**src/rtl/mimo_pkg.sv**
```systemverilog
// Shared types for the 8-lane branch-tagged gather reader.
// Lane/branch widths, FSM states and the in-flight read tag.
package mimo_pkg;

    localparam int NUM_LANES = 8;
    localparam int BRANCH_W  = 3;
    localparam int LANE_W    = 3;

    localparam logic [LANE_W-1:0] LAST_LANE = LANE_W'(NUM_LANES - 1);

    typedef enum logic [1:0] {
        IDLE,
        ISSUE,
        DRAIN,
        HOLD
    } gather_state_t;

    typedef struct packed {
        logic                vld;
        logic [LANE_W-1:0]   lane;
        logic [BRANCH_W-1:0] branch;
    } rd_tag_t;

    function automatic logic [NUM_LANES-1:0] branch_onehot(
        input logic [BRANCH_W-1:0] b
    );
        return NUM_LANES'(1) << b;
    endfunction

endpackage

```
**src/rtl/rd_tag_delay.sv**
```systemverilog
// Tag shift register matching the memory read latency.
// Synchronous clear drops every in-flight tag on reset.
module rd_tag_delay
    import mimo_pkg::*;
#(
    parameter int DEPTH = 2
) (
    input  logic    i_clock,
    input  logic    i_reset,
    input  rd_tag_t i_tag,
    output rd_tag_t o_tag
);

    rd_tag_t stage_q [DEPTH];
    rd_tag_t stage_d [DEPTH];

    always_comb begin
        stage_d[0] = i_tag;
        for (int i = 1; i < DEPTH; i++) begin
            stage_d[i] = stage_q[i-1];
        end
    end

    always_ff @(posedge i_clock) begin
        if (i_reset) begin
            for (int i = 0; i < DEPTH; i++) begin
                stage_q[i] <= '0;
            end
        end else begin
            stage_q <= stage_d;
        end
    end

    assign o_tag = stage_q[DEPTH-1];

endmodule

```
**src/rtl/mimo_gather_8.sv**
```systemverilog
// 8-lane gather reader: one read per cycle, fixed-latency return capture.
// Define MIMO_GATHER_OVERLAP_EN to accept the next beat during the output handshake.
module mimo_gather_8
    import mimo_pkg::*;
#(
    parameter int WIDTH      = 32,
    parameter int ADDR_WIDTH = 10,
    parameter int RD_LATENCY = 2
) (
    input  logic                  i_clock,
    input  logic                  i_reset,
    input  logic [ADDR_WIDTH-1:0] i_addr_0,
    input  logic [ADDR_WIDTH-1:0] i_addr_1,
    input  logic [ADDR_WIDTH-1:0] i_addr_2,
    input  logic [ADDR_WIDTH-1:0] i_addr_3,
    input  logic [ADDR_WIDTH-1:0] i_addr_4,
    input  logic [ADDR_WIDTH-1:0] i_addr_5,
    input  logic [ADDR_WIDTH-1:0] i_addr_6,
    input  logic [ADDR_WIDTH-1:0] i_addr_7,
    input  logic [2:0]            i_from_branch_0,
    input  logic [2:0]            i_from_branch_1,
    input  logic [2:0]            i_from_branch_2,
    input  logic [2:0]            i_from_branch_3,
    input  logic [2:0]            i_from_branch_4,
    input  logic [2:0]            i_from_branch_5,
    input  logic [2:0]            i_from_branch_6,
    input  logic [2:0]            i_from_branch_7,
    input  logic                  i_valid,
    output logic                  o_ready,
    output logic [ADDR_WIDTH-1:0] o_rd_addr,
    output logic                  o_rd_en_0,
    output logic                  o_rd_en_1,
    output logic                  o_rd_en_2,
    output logic                  o_rd_en_3,
    output logic                  o_rd_en_4,
    output logic                  o_rd_en_5,
    output logic                  o_rd_en_6,
    output logic                  o_rd_en_7,
    input  logic [WIDTH-1:0]      i_rd_data_0,
    input  logic [WIDTH-1:0]      i_rd_data_1,
    input  logic [WIDTH-1:0]      i_rd_data_2,
    input  logic [WIDTH-1:0]      i_rd_data_3,
    input  logic [WIDTH-1:0]      i_rd_data_4,
    input  logic [WIDTH-1:0]      i_rd_data_5,
    input  logic [WIDTH-1:0]      i_rd_data_6,
    input  logic [WIDTH-1:0]      i_rd_data_7,
    output logic [WIDTH-1:0]      o_data_0,
    output logic [WIDTH-1:0]      o_data_1,
    output logic [WIDTH-1:0]      o_data_2,
    output logic [WIDTH-1:0]      o_data_3,
    output logic [WIDTH-1:0]      o_data_4,
    output logic [WIDTH-1:0]      o_data_5,
    output logic [WIDTH-1:0]      o_data_6,
    output logic [WIDTH-1:0]      o_data_7,
    output logic                  o_valid,
    input  logic                  i_ready
);

    logic [ADDR_WIDTH-1:0] addr_in   [NUM_LANES];
    logic [BRANCH_W-1:0]   branch_in [NUM_LANES];
    logic [WIDTH-1:0]      rd_data   [NUM_LANES];

    assign addr_in = '{i_addr_0, i_addr_1, i_addr_2, i_addr_3,
                       i_addr_4, i_addr_5, i_addr_6, i_addr_7};
    assign branch_in = '{i_from_branch_0, i_from_branch_1,
                         i_from_branch_2, i_from_branch_3,
                         i_from_branch_4, i_from_branch_5,
                         i_from_branch_6, i_from_branch_7};
    assign rd_data = '{i_rd_data_0, i_rd_data_1, i_rd_data_2, i_rd_data_3,
                       i_rd_data_4, i_rd_data_5, i_rd_data_6, i_rd_data_7};

    gather_state_t         state_q, state_d;
    logic [LANE_W-1:0]     cnt_q, cnt_d;
    logic [ADDR_WIDTH-1:0] addr_q   [NUM_LANES];
    logic [ADDR_WIDTH-1:0] addr_d   [NUM_LANES];
    logic [BRANCH_W-1:0]   branch_q [NUM_LANES];
    logic [BRANCH_W-1:0]   branch_d [NUM_LANES];
    logic [WIDTH-1:0]      lane_q   [NUM_LANES];
    logic [WIDTH-1:0]      lane_d   [NUM_LANES];
    logic [ADDR_WIDTH-1:0] rd_addr_q, rd_addr_d;
    logic [NUM_LANES-1:0]  rd_en_q, rd_en_d;
    logic                  valid_q, valid_d;
    rd_tag_t               tag_q, tag_d;
    rd_tag_t               ret_tag;
    logic                  accept;

    // The tag enters the delay line aligned with its registered read enable.
    rd_tag_delay #(
        .DEPTH (RD_LATENCY)
    ) u_tag_delay (
        .i_clock (i_clock),
        .i_reset (i_reset),
        .i_tag   (tag_q),
        .o_tag   (ret_tag)
    );

`ifdef MIMO_GATHER_OVERLAP_EN
    assign o_ready = !i_reset &&
                     ((state_q == IDLE) || ((state_q == HOLD) && i_ready));
`else
    assign o_ready = !i_reset && (state_q == IDLE);
`endif

    assign accept = i_valid && o_ready;

    always_comb begin
        state_d   = state_q;
        cnt_d     = cnt_q;
        addr_d    = addr_q;
        branch_d  = branch_q;
        lane_d    = lane_q;
        rd_addr_d = rd_addr_q;
        rd_en_d   = '0;
        tag_d     = '0;
        valid_d   = valid_q;

        if (ret_tag.vld) begin
            lane_d[ret_tag.lane] = rd_data[ret_tag.branch];
        end

        // Lane 0 issues on the handshake edge itself.
        if (accept) begin
            addr_d       = addr_in;
            branch_d     = branch_in;
            rd_addr_d    = addr_in[0];
            rd_en_d      = branch_onehot(branch_in[0]);
            tag_d.vld    = 1'b1;
            tag_d.lane   = '0;
            tag_d.branch = branch_in[0];
            cnt_d        = LANE_W'(1);
        end

        unique case (state_q)
            IDLE: begin
                if (accept) begin
                    state_d = ISSUE;
                end
            end
            ISSUE: begin
                rd_addr_d    = addr_q[cnt_q];
                rd_en_d      = branch_onehot(branch_q[cnt_q]);
                tag_d.vld    = 1'b1;
                tag_d.lane   = cnt_q;
                tag_d.branch = branch_q[cnt_q];
                cnt_d        = cnt_q + LANE_W'(1);
                if (cnt_q == LAST_LANE) begin
                    state_d = DRAIN;
                end
            end
            DRAIN: begin
                if (ret_tag.vld && (ret_tag.lane == LAST_LANE)) begin
                    valid_d = 1'b1;
                    state_d = HOLD;
                end
            end
            HOLD: begin
                if (i_ready) begin
                    valid_d = 1'b0;
                    state_d = accept ? ISSUE : IDLE;
                end
            end
            default: begin
                state_d = IDLE;
            end
        endcase
    end

    always_ff @(posedge i_clock) begin
        if (i_reset) begin
            state_q   <= IDLE;
            cnt_q     <= '0;
            addr_q    <= '{default: '0};
            branch_q  <= '{default: '0};
            lane_q    <= '{default: '0};
            rd_addr_q <= '0;
            rd_en_q   <= '0;
            tag_q     <= '0;
            valid_q   <= 1'b0;
        end else begin
            state_q   <= state_d;
            cnt_q     <= cnt_d;
            addr_q    <= addr_d;
            branch_q  <= branch_d;
            lane_q    <= lane_d;
            rd_addr_q <= rd_addr_d;
            rd_en_q   <= rd_en_d;
            tag_q     <= tag_d;
            valid_q   <= valid_d;
        end
    end

    assign o_rd_addr = rd_addr_q;
    assign o_valid   = valid_q;

    assign o_rd_en_0 = rd_en_q[0];
    assign o_rd_en_1 = rd_en_q[1];
    assign o_rd_en_2 = rd_en_q[2];
    assign o_rd_en_3 = rd_en_q[3];
    assign o_rd_en_4 = rd_en_q[4];
    assign o_rd_en_5 = rd_en_q[5];
    assign o_rd_en_6 = rd_en_q[6];
    assign o_rd_en_7 = rd_en_q[7];

    assign o_data_0 = lane_q[0];
    assign o_data_1 = lane_q[1];
    assign o_data_2 = lane_q[2];
    assign o_data_3 = lane_q[3];
    assign o_data_4 = lane_q[4];
    assign o_data_5 = lane_q[5];
    assign o_data_6 = lane_q[6];
    assign o_data_7 = lane_q[7];

endmodule

```
**config.mk**
```make
export PLATFORM = ihp-sg13g2
export DESIGN_NAME = mimo_gather_8
export DESIGN_NICKNAME = d
export VERILOG_FILES = /design/src/rtl/mimo_pkg.sv /design/src/rtl/rd_tag_delay.sv /design/src/rtl/mimo_gather_8.sv
export SDC_FILE = /design/constraint.sdc
export NUM_CORES = 1
export LEC_CHECK = 0
export BUFFER_PORTS_ARGS = -buffer_cell sg13g2_buf_2
export CAP_MARGIN = 20
export CORE_ASPECT_RATIO = 0.6
export CORE_MARGIN = 22
export CORE_UTILIZATION = 48
export DETAILED_ROUTE_END_ITERATION = 16
export GPL_ROUTABILITY_DRIVEN = 1
export PLACE_DENSITY = 0.8
export SYNTH_ARGS = -nofsm -noshare
export SYNTH_HDL_FRONTEND = slang
export SYNTH_SLANG_ARGS = --single-unit
```
**constraint.sdc**
```tcl
create_clock -name i_clock -period 1.18 [get_ports i_clock]
set_clock_uncertainty 0.1 [all_clocks]
set_input_delay 0.236 -clock i_clock [delete_from_list [all_inputs] [get_ports i_clock]]
set_output_delay 0.236 -clock i_clock [all_outputs]
set_load 0.005 [all_outputs]
```
**Yosys cells after proc, flatten, opt, wreduce, memory -nomap -nowiden**

Cells that the tools add are included.

- Bits in registers: 405

- Reduce and logical (&&, ||, !) cells: 10
- $lt $le $gt $ge: 4
- Eq/ne operators: 9
- Shift-type cells: 2
- Add/subtract/negate cells: 1
- Muxes and demuxes: 29
- Bitwise operators: 3

Operators by type and width:

| operator | number |
|---|---|
| $bwmux W256 | 1 |
| $bmux W32 S3 | 1 |
| $demux W32 S3 | 1 |
| $mux W32 | 3 |
| $mux W10 | 4 |
| $bmux W10 S3 | 1 |
| $mux W8 | 2 |
| $shl A1 B3 Y8 const A | 2 |
| $mux W7 | 2 |
| $ge A4 B4 Y1 const B | 3 |
| $mux W3 | 4 |
| $not A3 Y4 | 3 |
| $bmux W3 S3 | 1 |
| $mux W2 | 4 |
| $ne A2 B2 Y1 const B | 4 |
| $pmux W2 S4 | 1 |
| $eq A3 B3 Y1 const B | 2 |
| $eq A2 B2 Y1 const B | 2 |
| $logic_and A1 B1 Y1 | 4 |
| $lt A4 B1 Y1 const B | 1 |
| $reduce_and A4 Y1 | 1 |
| $reduce_bool A2 Y1 | 2 |
| $add A3 B1 Y3 const B | 1 |
| $mux W1 | 3 |
| other kinds (5) | 5 |

**Longest topological paths before layout**

Gate-level depths: netlist of the first run.

- Word-level depth: 6
- Mapped depth: 8

**By module**

A second synthesis of the first run with hierarchy kept.

- Cells, all modules: 1692
- Area total of the unflattened synthesis: 34275.7 um^2

By module, submodules not included:

| module | area each (um^2) | sequential area each (um^2) | cells each | times used |
|---|---|---|---|---|
| mimo_gather_8 | 33374.0 | 19154.6 | 1662 | 1 |
| rd_tag_delay | 901.8 | 685.8 | 30 | 1 |

**Least setup slack after synthesis of the first run**

Ideal clock, no wire load.

- Path type: input port to flip-flop
- From: input i_reset
- To: register rd_en_q[2]
- Path slack: 0.020 ns
- Library setup time: 0.129 ns
- Arrival: 0.930 ns
- Cell stages on the path: 8
- Cells stage by stage: buf_4 nor3_2 and2_1 buf_8 buf_16 buf_8 nand3_1 o21ai_1

- Cells in the longest elaborated chain, start to end: 5

Ends and longest elaborated chain:

| item | line | source |
|---|---|---|
| start: declaration | mimo_gather_8.sv:11 | `input logic i_reset,` |
| $logic_not A1 Y1 | mimo_gather_8.sv:101 | `assign o_ready = !i_reset && (state_q == IDLE);` |
| $logic_and A1 B1 Y1 | mimo_gather_8.sv:101 |  |
| via o_ready | mimo_gather_8.sv:29 | `output logic o_ready,` |
| $logic_and A1 B1 Y1 | mimo_gather_8.sv:104 | `assign accept = i_valid && o_ready;` |
| $mux W8 | mimo_gather_8.sv:122 | `if (accept) begin` |
| $mux W8 | mimo_gather_8.sv:133 | `unique case (state_q)` |
| end signal: assignment | mimo_gather_8.sv:186 | `rd_en_q <= rd_en_d;` |
| end: declaration | mimo_gather_8.sv:81 | `logic [NUM_LANES-1:0] rd_en_q, rd_en_d;` |

The timed path passes the listed nets, and every way through them passes these cells.
A chain may end at the register's enable or synchronous reset.

**Final worst setup path of the first run**

- From: register u_tag_delay.stage_q, in the netlist u_tag_delay.o_tag[2]
- To: register lane_q, in the netlist o_data_5[9]

- Cells in the longest elaborated chain, start to end: 5

Ends and longest elaborated chain:

| item | line | source |
|---|---|---|
| start: declaration | rd_tag_delay.sv:14 | `rd_tag_t stage_q [DEPTH];` |
| start signal: assignment | rd_tag_delay.sv:30 | `stage_q <= stage_d;` |
| $not A3 Y4 (not written as such) | mimo_gather_8.sv:118 | `lane_d[ret_tag.lane] = rd_data[ret_tag.branch];` |
| $bmux W32 S3 | mimo_gather_8.sv:118 |  |
| $mux W32 (not written as such) (2 in series) | mimo_gather_8.sv:118 |  |
| $bwmux W256 | mimo_gather_8.sv:118 |  |
| end signal: assignment | mimo_gather_8.sv:184 | `lane_q <= lane_d;` |
| end: declaration | mimo_gather_8.sv:78 | `logic [WIDTH-1:0] lane_q [NUM_LANES];` |

Every way passes these cells. The select of a mux whose other input is x is not followed.

==> results of run 1 <==
metal layers:
metal	share of wire (%)	wire, µm	track usage (%)
Metal3	41	47700	21.8
Metal4	7.1	8370	0.904
Metal5	0.42	495	0.0882
Metal2	52	60900	35.6
power by group through the flow:
stage	Combinational (W)	Clock [W]	Sequential, W
global route	0.00333	0.0128	0.0192
finish	0.00316	0.0123	0.0192
floorplan	0.00141	0	0.0193
CTS	0.00280	0.0123	0.0192
global placement	0.00242	0	0.0193
detailed placement	0.00249	0	0.0193
cells in the mapped netlist, types with 6 or more instances:
cell        n  share of area [%]
a22oi_1   234                7.2
a21oi_1    23               0.59
o21ai_1   110                2.8
nor3_1     45                1.2
a21oi_2     6               0.25
buf_8      81                5.4
inv_1     231                3.6
buf_4      20               0.82
nand2_1   131                2.7
buf_2      40                1.0
buf_1      24               0.49
nor2b_1    19               0.49
nor2_1     81                1.7
dfrbpq_1  405                 56
mux4_1     85                9.1
mux2_1     45                2.3
nand3_1     8               0.21
nand2b_1   99                2.5
state kept, by name, summed over array words and instances (netlist names), 24 cells and up:
name	count
o_data_7	32
o_data_1	32
branch_q	24
o_data_5	32
addr_q	80
o_data_2	32
o_data_3	32
o_data_0	32
o_data_4	32
o_data_6	32
area by class of cell:
class                           count  area, µm²
Clock buffer                       66       2970
Fill cell                        2803      19900
Inverter                          232       1270
Multi-Input combinational cell    923      11900
Sequential cell                   405      19900
Tie cell                          405       2940
Timing Repair Buffer             1093      14000
through the flow:
stage,area (µm²),hold WS (ns)
after floorplan,38300,0.146
after global placement,46300,0.152
after detailed placement,46300,0.155
after CTS,51600,0.0000387
after global routing,52900,0.000394
final,52900,0.0312
critical path: stages, from the launching register on:
cell and delay [ns]:
dfrbpq_2 0.20, buf_16 0.09, buf_1 0.12, buf_16 0.11, mux4_1 0.24, mux2_2 0.21, a22oi_1 0.13, inv_1 0.05
cell families (layout without fill, tap and decap cells):
family	Yosys count	after routing	synth area share, %
DFF	405	405	56.0
muxes	131	131	11.5
AOI/OAI and AO/OA	376	376	10.9
buffers and inverters	399	1391	11.6
other	1	405	0.0205
and+or+nand+nor	416	416	9.92
worst paths after layout:
kind | startpoint | cells past startpoint | end
setup / recovery | u_tag_delay.o_tag[2]$_SDFF_PP0_ | 7 | o_data_5[9]$_SDFFE_PP0P_
hold / removal | i_ready | 2 | state_q[1]$_SDFFE_PP0P_
setup reg to reg | u_tag_delay.o_tag[2]$_SDFF_PP0_ | 7 | o_data_5[9]$_SDFFE_PP0P_
hold reg to reg | tag_q[3]$_SDFF_PP0_ | 1 | u_tag_delay.stage_d[3]$_SDFF_PP0_
repair_timing:
| item | 4_1_cts | 5_1_grt |
|---|---|---|
| pin swaps | 44 | 67 |
| hold buffers | 76 | 3 |
| setup buffers | 25 | 29 |
| endpoints found under the hold margin | 76 | 3 |
| endpoints found under the setup margin | 291 | 365 |
| gates resized for setup | 99 | 166 |
==> key figures, run 1 <==
Setup path
  – Required time of the critical path: 1.24 ns
  – Crit Path Max Fanout: 8
  – Crit path capture type: register
  – Worst Setup Path Type: reg2reg
  – Arrival time at the worst endpoint: between 1 and 1.5 ns
  – Startpoint Class: register
  – R2R setup slack: -0.21 ns

Status
  – Failing checks: negative setup slack
  – Status: finished with violations

Power
  – Share of power burned in registers: between 50% and 60%
  – Power per cell area: about 650 nW/µm²
  – Clock share of power: 35.5%
  – VDD IR max: between 10 and 15 mV
  – LEAKAGE: 1810 nW
  – Internal Pwr Total: 0.0288 W
  – Sw frac: between 10% and 20%
  – Tot Pwr: 0.0346 W
  – Comb pwr share: 9.1%
  – Switching power: slightly below 0.006 W

Timing
  – Final setup viols: 282
  – Worst rel slew slack: 90.5%
  – Worst Tran Pin Value: about 0.24 ns
  – Final Hold Viols: 0
  – Slew Limit Fails: 0
  – Final min period: 1.39 ns
  – RSZ-0062 raised after global routing: yes
  – Fmax: 721 MHz
  – Final TNS setup: -28.68 ns
  – Max-fanout violation count: 0
  – Slack of the critical path: -0.208 ns
  – Final period utilization: 118%

Layout
  – Share of cells above drive strength 1: between 30% and 40%
  – Net count, final: around 3500
  – Fin cells: between 3000 and 4000
  – Area Growth Syn to Fin: 49.4%
  – Final core occ: approximately 73%
  – Commonest non-fill, non-tap cell in the layout: buf_2
  – Most frequent cells in the layout: buf_2, tiehi, dfrbpq_1
  – Diodes inserted: 0

Synthesis
  – Count of different cell masters after synthesis: 35
  – Post-Syn Instances: 1728
  – Sequential fraction of the synthesis area: 56.0%
  – Ys Warns: 1
  – Number of synthesized register bits: 405
  – Synth Flop Type: dfrbpq_1
  – Synthesized area: approximately 35000 µm²
  – Avg Cell Area, Syn: roughly 20 µm²

Global route
  – Largest net degree at the start of global routing: 9
  – Gr usage total: 14.2%
  – Number of global-route vias before repair: 18500
  – Antenna violations before repair: 0
  – First-pass GRT wire length: roughly 160 mm
  – Grt total ovfl: 0

Detailed routing
  – DRT antenna net count: 0
  – Final WL: 118 mm
  – Pre-antenna DRT Iters: 4
  – Mean routed wirelength per cell: 37.6 µm
  – DRC: 0
  – Via count: 18900
  – Vias per cell: 6.05
  – Initial detailed-routing violation count: 1566

Floorplanning
  – Core Rows: between 50 and 60
  – Top Ports: 640
  – Die height: around 250 µm
  – N_taps: 0
  – Initial Util: 48.6%
  – Die X: 395 µm
  – Die ar.: 100000 µm²
  – Core Region: 72800 µm²

Clock network
  – Clk buf depth: 3
  – Root Driver: buf_16
  – H-tree Lvls: 3
  – Cts bufs inserted: 60
  – Worst-Skew Late Latency: 0.29 ns
  – CTS tree: done
  – CTS sink count: slightly above 400
  – Worst-path clk slew: 0.03 ns

Place
  – Port Buffers: between 600 and 700
  – HPWL Detailed: 91.5 mm
  – Place WS: -0.297 ns
  – Placed cell count: 2932
  – Routability-driven placement congestion ratio: ~0.6

Run
  – Max cap viols: 0

Min path
  – Worst hold path type: in2reg
Power figures use the tool's default switching activity.
==> run 2: changes to the inputs <==
--- a/config.mk
+++ b/config.mk
@@ -5,14 +5,15 @@
 export SDC_FILE = /design/constraint.sdc
 export NUM_CORES = 1
 export LEC_CHECK = 0
-export BUFFER_PORTS_ARGS = -buffer_cell sg13g2_buf_2
 export CAP_MARGIN = 20
 export CORE_ASPECT_RATIO = 0.6
 export CORE_MARGIN = 22
-export CORE_UTILIZATION = 48
+export CORE_UTILIZATION = 56
 export DETAILED_ROUTE_END_ITERATION = 16
+export DONT_BUFFER_PORTS = 1
 export GPL_ROUTABILITY_DRIVEN = 1
-export PLACE_DENSITY = 0.8
+export PLACE_DENSITY = 0.79
+export REMOVE_ABC_BUFFERS = 1
 export SYNTH_ARGS = -nofsm -noshare
 export SYNTH_HDL_FRONTEND = slang
 export SYNTH_SLANG_ARGS = --single-unit
==> constraint.sdc (replaced) <==
create_clock -name i_clock -period 1.1 [get_ports i_clock]
set_clock_uncertainty 0.1 [all_clocks]
set_input_delay 0.22 -clock i_clock [delete_from_list [all_inputs] [get_ports i_clock]]
set_output_delay 0.22 -clock i_clock [all_outputs]
set_load 0.005 [all_outputs]
==> key figures, run 2 (synthesis gave the netlist of run 1 again) <==
Setup path
  – Arrival time at the worst endpoint: around 1.5 ns
  – Crit Path Max Fanout: 8
  – Required time of the critical path: between 1 and 1.5 ns
  – Crit path capture type: register
  – Startpoint Class: register
  – R2R depth: 8
  – Worst Setup Path Type: reg2reg

Floorplanning
  – Die X: 369 µm
  – Core Region: around 63000 µm²
  – Top Ports: 640
  – Core Rows: 51
  – N_taps: 0
  – Initial Util: 56.6%
  – Die ar.: 88000 µm²
  – Die height: 239 µm

Detailed routing
  – Vias per cell: 6.54
  – Pre-antenna DRT Iters: 5
  – Initial detailed-routing violation count: 1375
  – DRC: 0
  – DRT antenna net count: 0
  – Final WL: roughly 100 mm
  – Mean routed wirelength per cell: roughly 42 µm
  – Via count: about 16000

Timing
  – Final setup viols: 338
  – Max-fanout violation count: 0
  – Slack of the critical path: -0.383 ns
  – Worst Tran Pin Value: 0.245 ns
  – Fmax: 674 MHz
  – Final period utilization: 135%
  – Slew Limit Fails: 0
  – Final min period: between 1 and 1.5 ns
  – RSZ-0062 raised after global routing: yes
  – Worst rel slew slack: around 90%
  – Final hold slack: -0.0740 ns
  – Final Hold Viols: 3

Min path
  – Worst hold path type: in2reg
  – Hold depth: 1

Power
  – LEAKAGE: 1450 nW
  – Internal Pwr Total: slightly above 0.03 W
  – Comb pwr share: 6.9%
  – Switching power: 0.00575 W
  – Sw frac: 15.9%
  – Power per cell area: 780 nW/µm²
  – Share of power burned in registers: a little under three fifths
  – VDD IR max: around 14 mV
  – Clock share of power: 36.1%

Place
  – Port Buffers: 0
  – Placed cell count: 2256
  – Routability-driven placement congestion ratio: 0.641
  – HPWL Detailed: between 70 and 80 mm

Layout
  – Commonest non-fill, non-tap cell in the layout: tiehi
  – Diodes inserted: 0
  – Filler cells: between 2000 and 2500
  – Area Growth Syn to Fin: 31.1%
  – Final core occ: between 70% and 80%
  – Biggest register: addr_q
  – Fin cells: 2484
  – Net count, final: 2844
  – Max reg flops: 80
  – Share of cells above drive strength 1: 16.7%
  – Most frequent cells in the layout: tiehi, dfrbpq_1, a22oi_1

Clock network
  – Hold buffers post-CTS: approximately 110
  – Cts bufs inserted: 60
  – Worst-Skew Late Latency: 0.28 ns
  – CTS sink count: between 400 and 500
  – H-tree Lvls: 3
  – Clk buf depth: 3
  – Root Driver: buf_16
  – CTS tree: done
  – Worst-path clk slew: 0.03 ns

Status
  – Status: finished with violations
  – Failing checks: negative hold slack, negative setup slack

Global route
  – Largest net degree at the start of global routing: around 180
  – First-pass GRT wire length: around 140 mm
  – Antenna violations before repair: 0
  – Grt total ovfl: 0
  – Gr usage total: 14.6%
  – Number of global-route vias before repair: 15900

Run
  – Max cap viols: 0
==> run 2: cell types whose count changed in the layout (fill, tap and decap cells not counted), moves of 12 or more <==
cell,before,now
buf_2,696,71
buf_8,150,105
dlygate4sd3_1,79,105
buf_1,103,115
==> run 2: critical path, cell delays in order (launching register included) <==
cell,delay (ns)
dfrbpq_2,0.21
buf_16,0.09
buf_16,0.07
buf_16,0.07
buf_1,0.09
mux4_1,0.31
mux2_2,0.25
a22oi_1,0.12
inv_1,0.06
==> run 2: through the flow <==
step           power, W  area [µm²]  worst slack [ns]  hold WS [ns]  setup TNS [ns]
2_1_floorplan    0.0218       35500             -2.06         0.143         -720.63
3_3_place_gp     0.0226       40000            -0.599         0.151         -131.86
3_5_place_dp     0.0226       40000            -0.706         0.150         -145.01
4_1_cts          0.0361       46000            -0.351       0.00357          -65.87
5_1_grt          0.0369       46400            -0.399       -0.0692          -91.51
6_report         0.0362       46400            -0.383       -0.0740          -72.14
==> run 2: power groups by stage <==
stage	clock network [W]	logic (W)	registers, W
final	0.0131	0.00251	0.0206
after global routing	0.0136	0.00268	0.0206
after CTS	0.0131	0.00237	0.0206
after detailed placement	0	0.00188	0.0207
after global placement	0	0.00183	0.0207
after floorplan	0	0.00111	0.0207
==> run 2: repair_timing <==
| action | 4_1_cts | 5_1_grt |
|---|---|---|
| cloned | 0 | 0 |
| setup buffers | 32 | 27 |
| hold endpoints to repair | 128 | 24 |
| pin swaps | 60 | 30 |
| setup endpoints to repair | 365 | 390 |
| resized for setup | 164 | 31 |
==> run 2: layer usage <==
layer | vias up | part of all wire (%) | track usage, % | routed length [µm]
Metal2 | 7860 | 52 | 36.8 | 53500
Metal4 | 40 | 8.6 | 2.22 | 8870
Metal5 | - | 1.5 | 0.940 | 1570
Metal1 | 7444 | - | - | -
Metal3 | 912 | 38 | 20.3 | 39600
==> run 2: final cells by class <==
type                       instances  area, µm²  area share, %
tie                              405       2940           6.33
clock buffer                      66       2970           6.40
inverter                         232       1270           2.73
timing repair buffer             453       7570           16.3
multi-input combinational        923      11800           25.5
sequential                       405      19900           42.8
==> run 2: worst paths after layout <==
path	from	to	slack [ns]
max	u_tag_delay.o_tag[2]$_SDFF_PP0_	o_data_3[22]$_SDFFE_PP0P_	-0.38
min	i_reset	o_rd_addr[0]$_SDFFE_PP0P_	-0.07
max reg2reg	u_tag_delay.o_tag[2]$_SDFF_PP0_	o_data_3[22]$_SDFFE_PP0P_	-0.38
min reg2reg	tag_q[6]$_SDFF_PP0_	u_tag_delay.stage_d[6]$_SDFF_PP0_	0.16
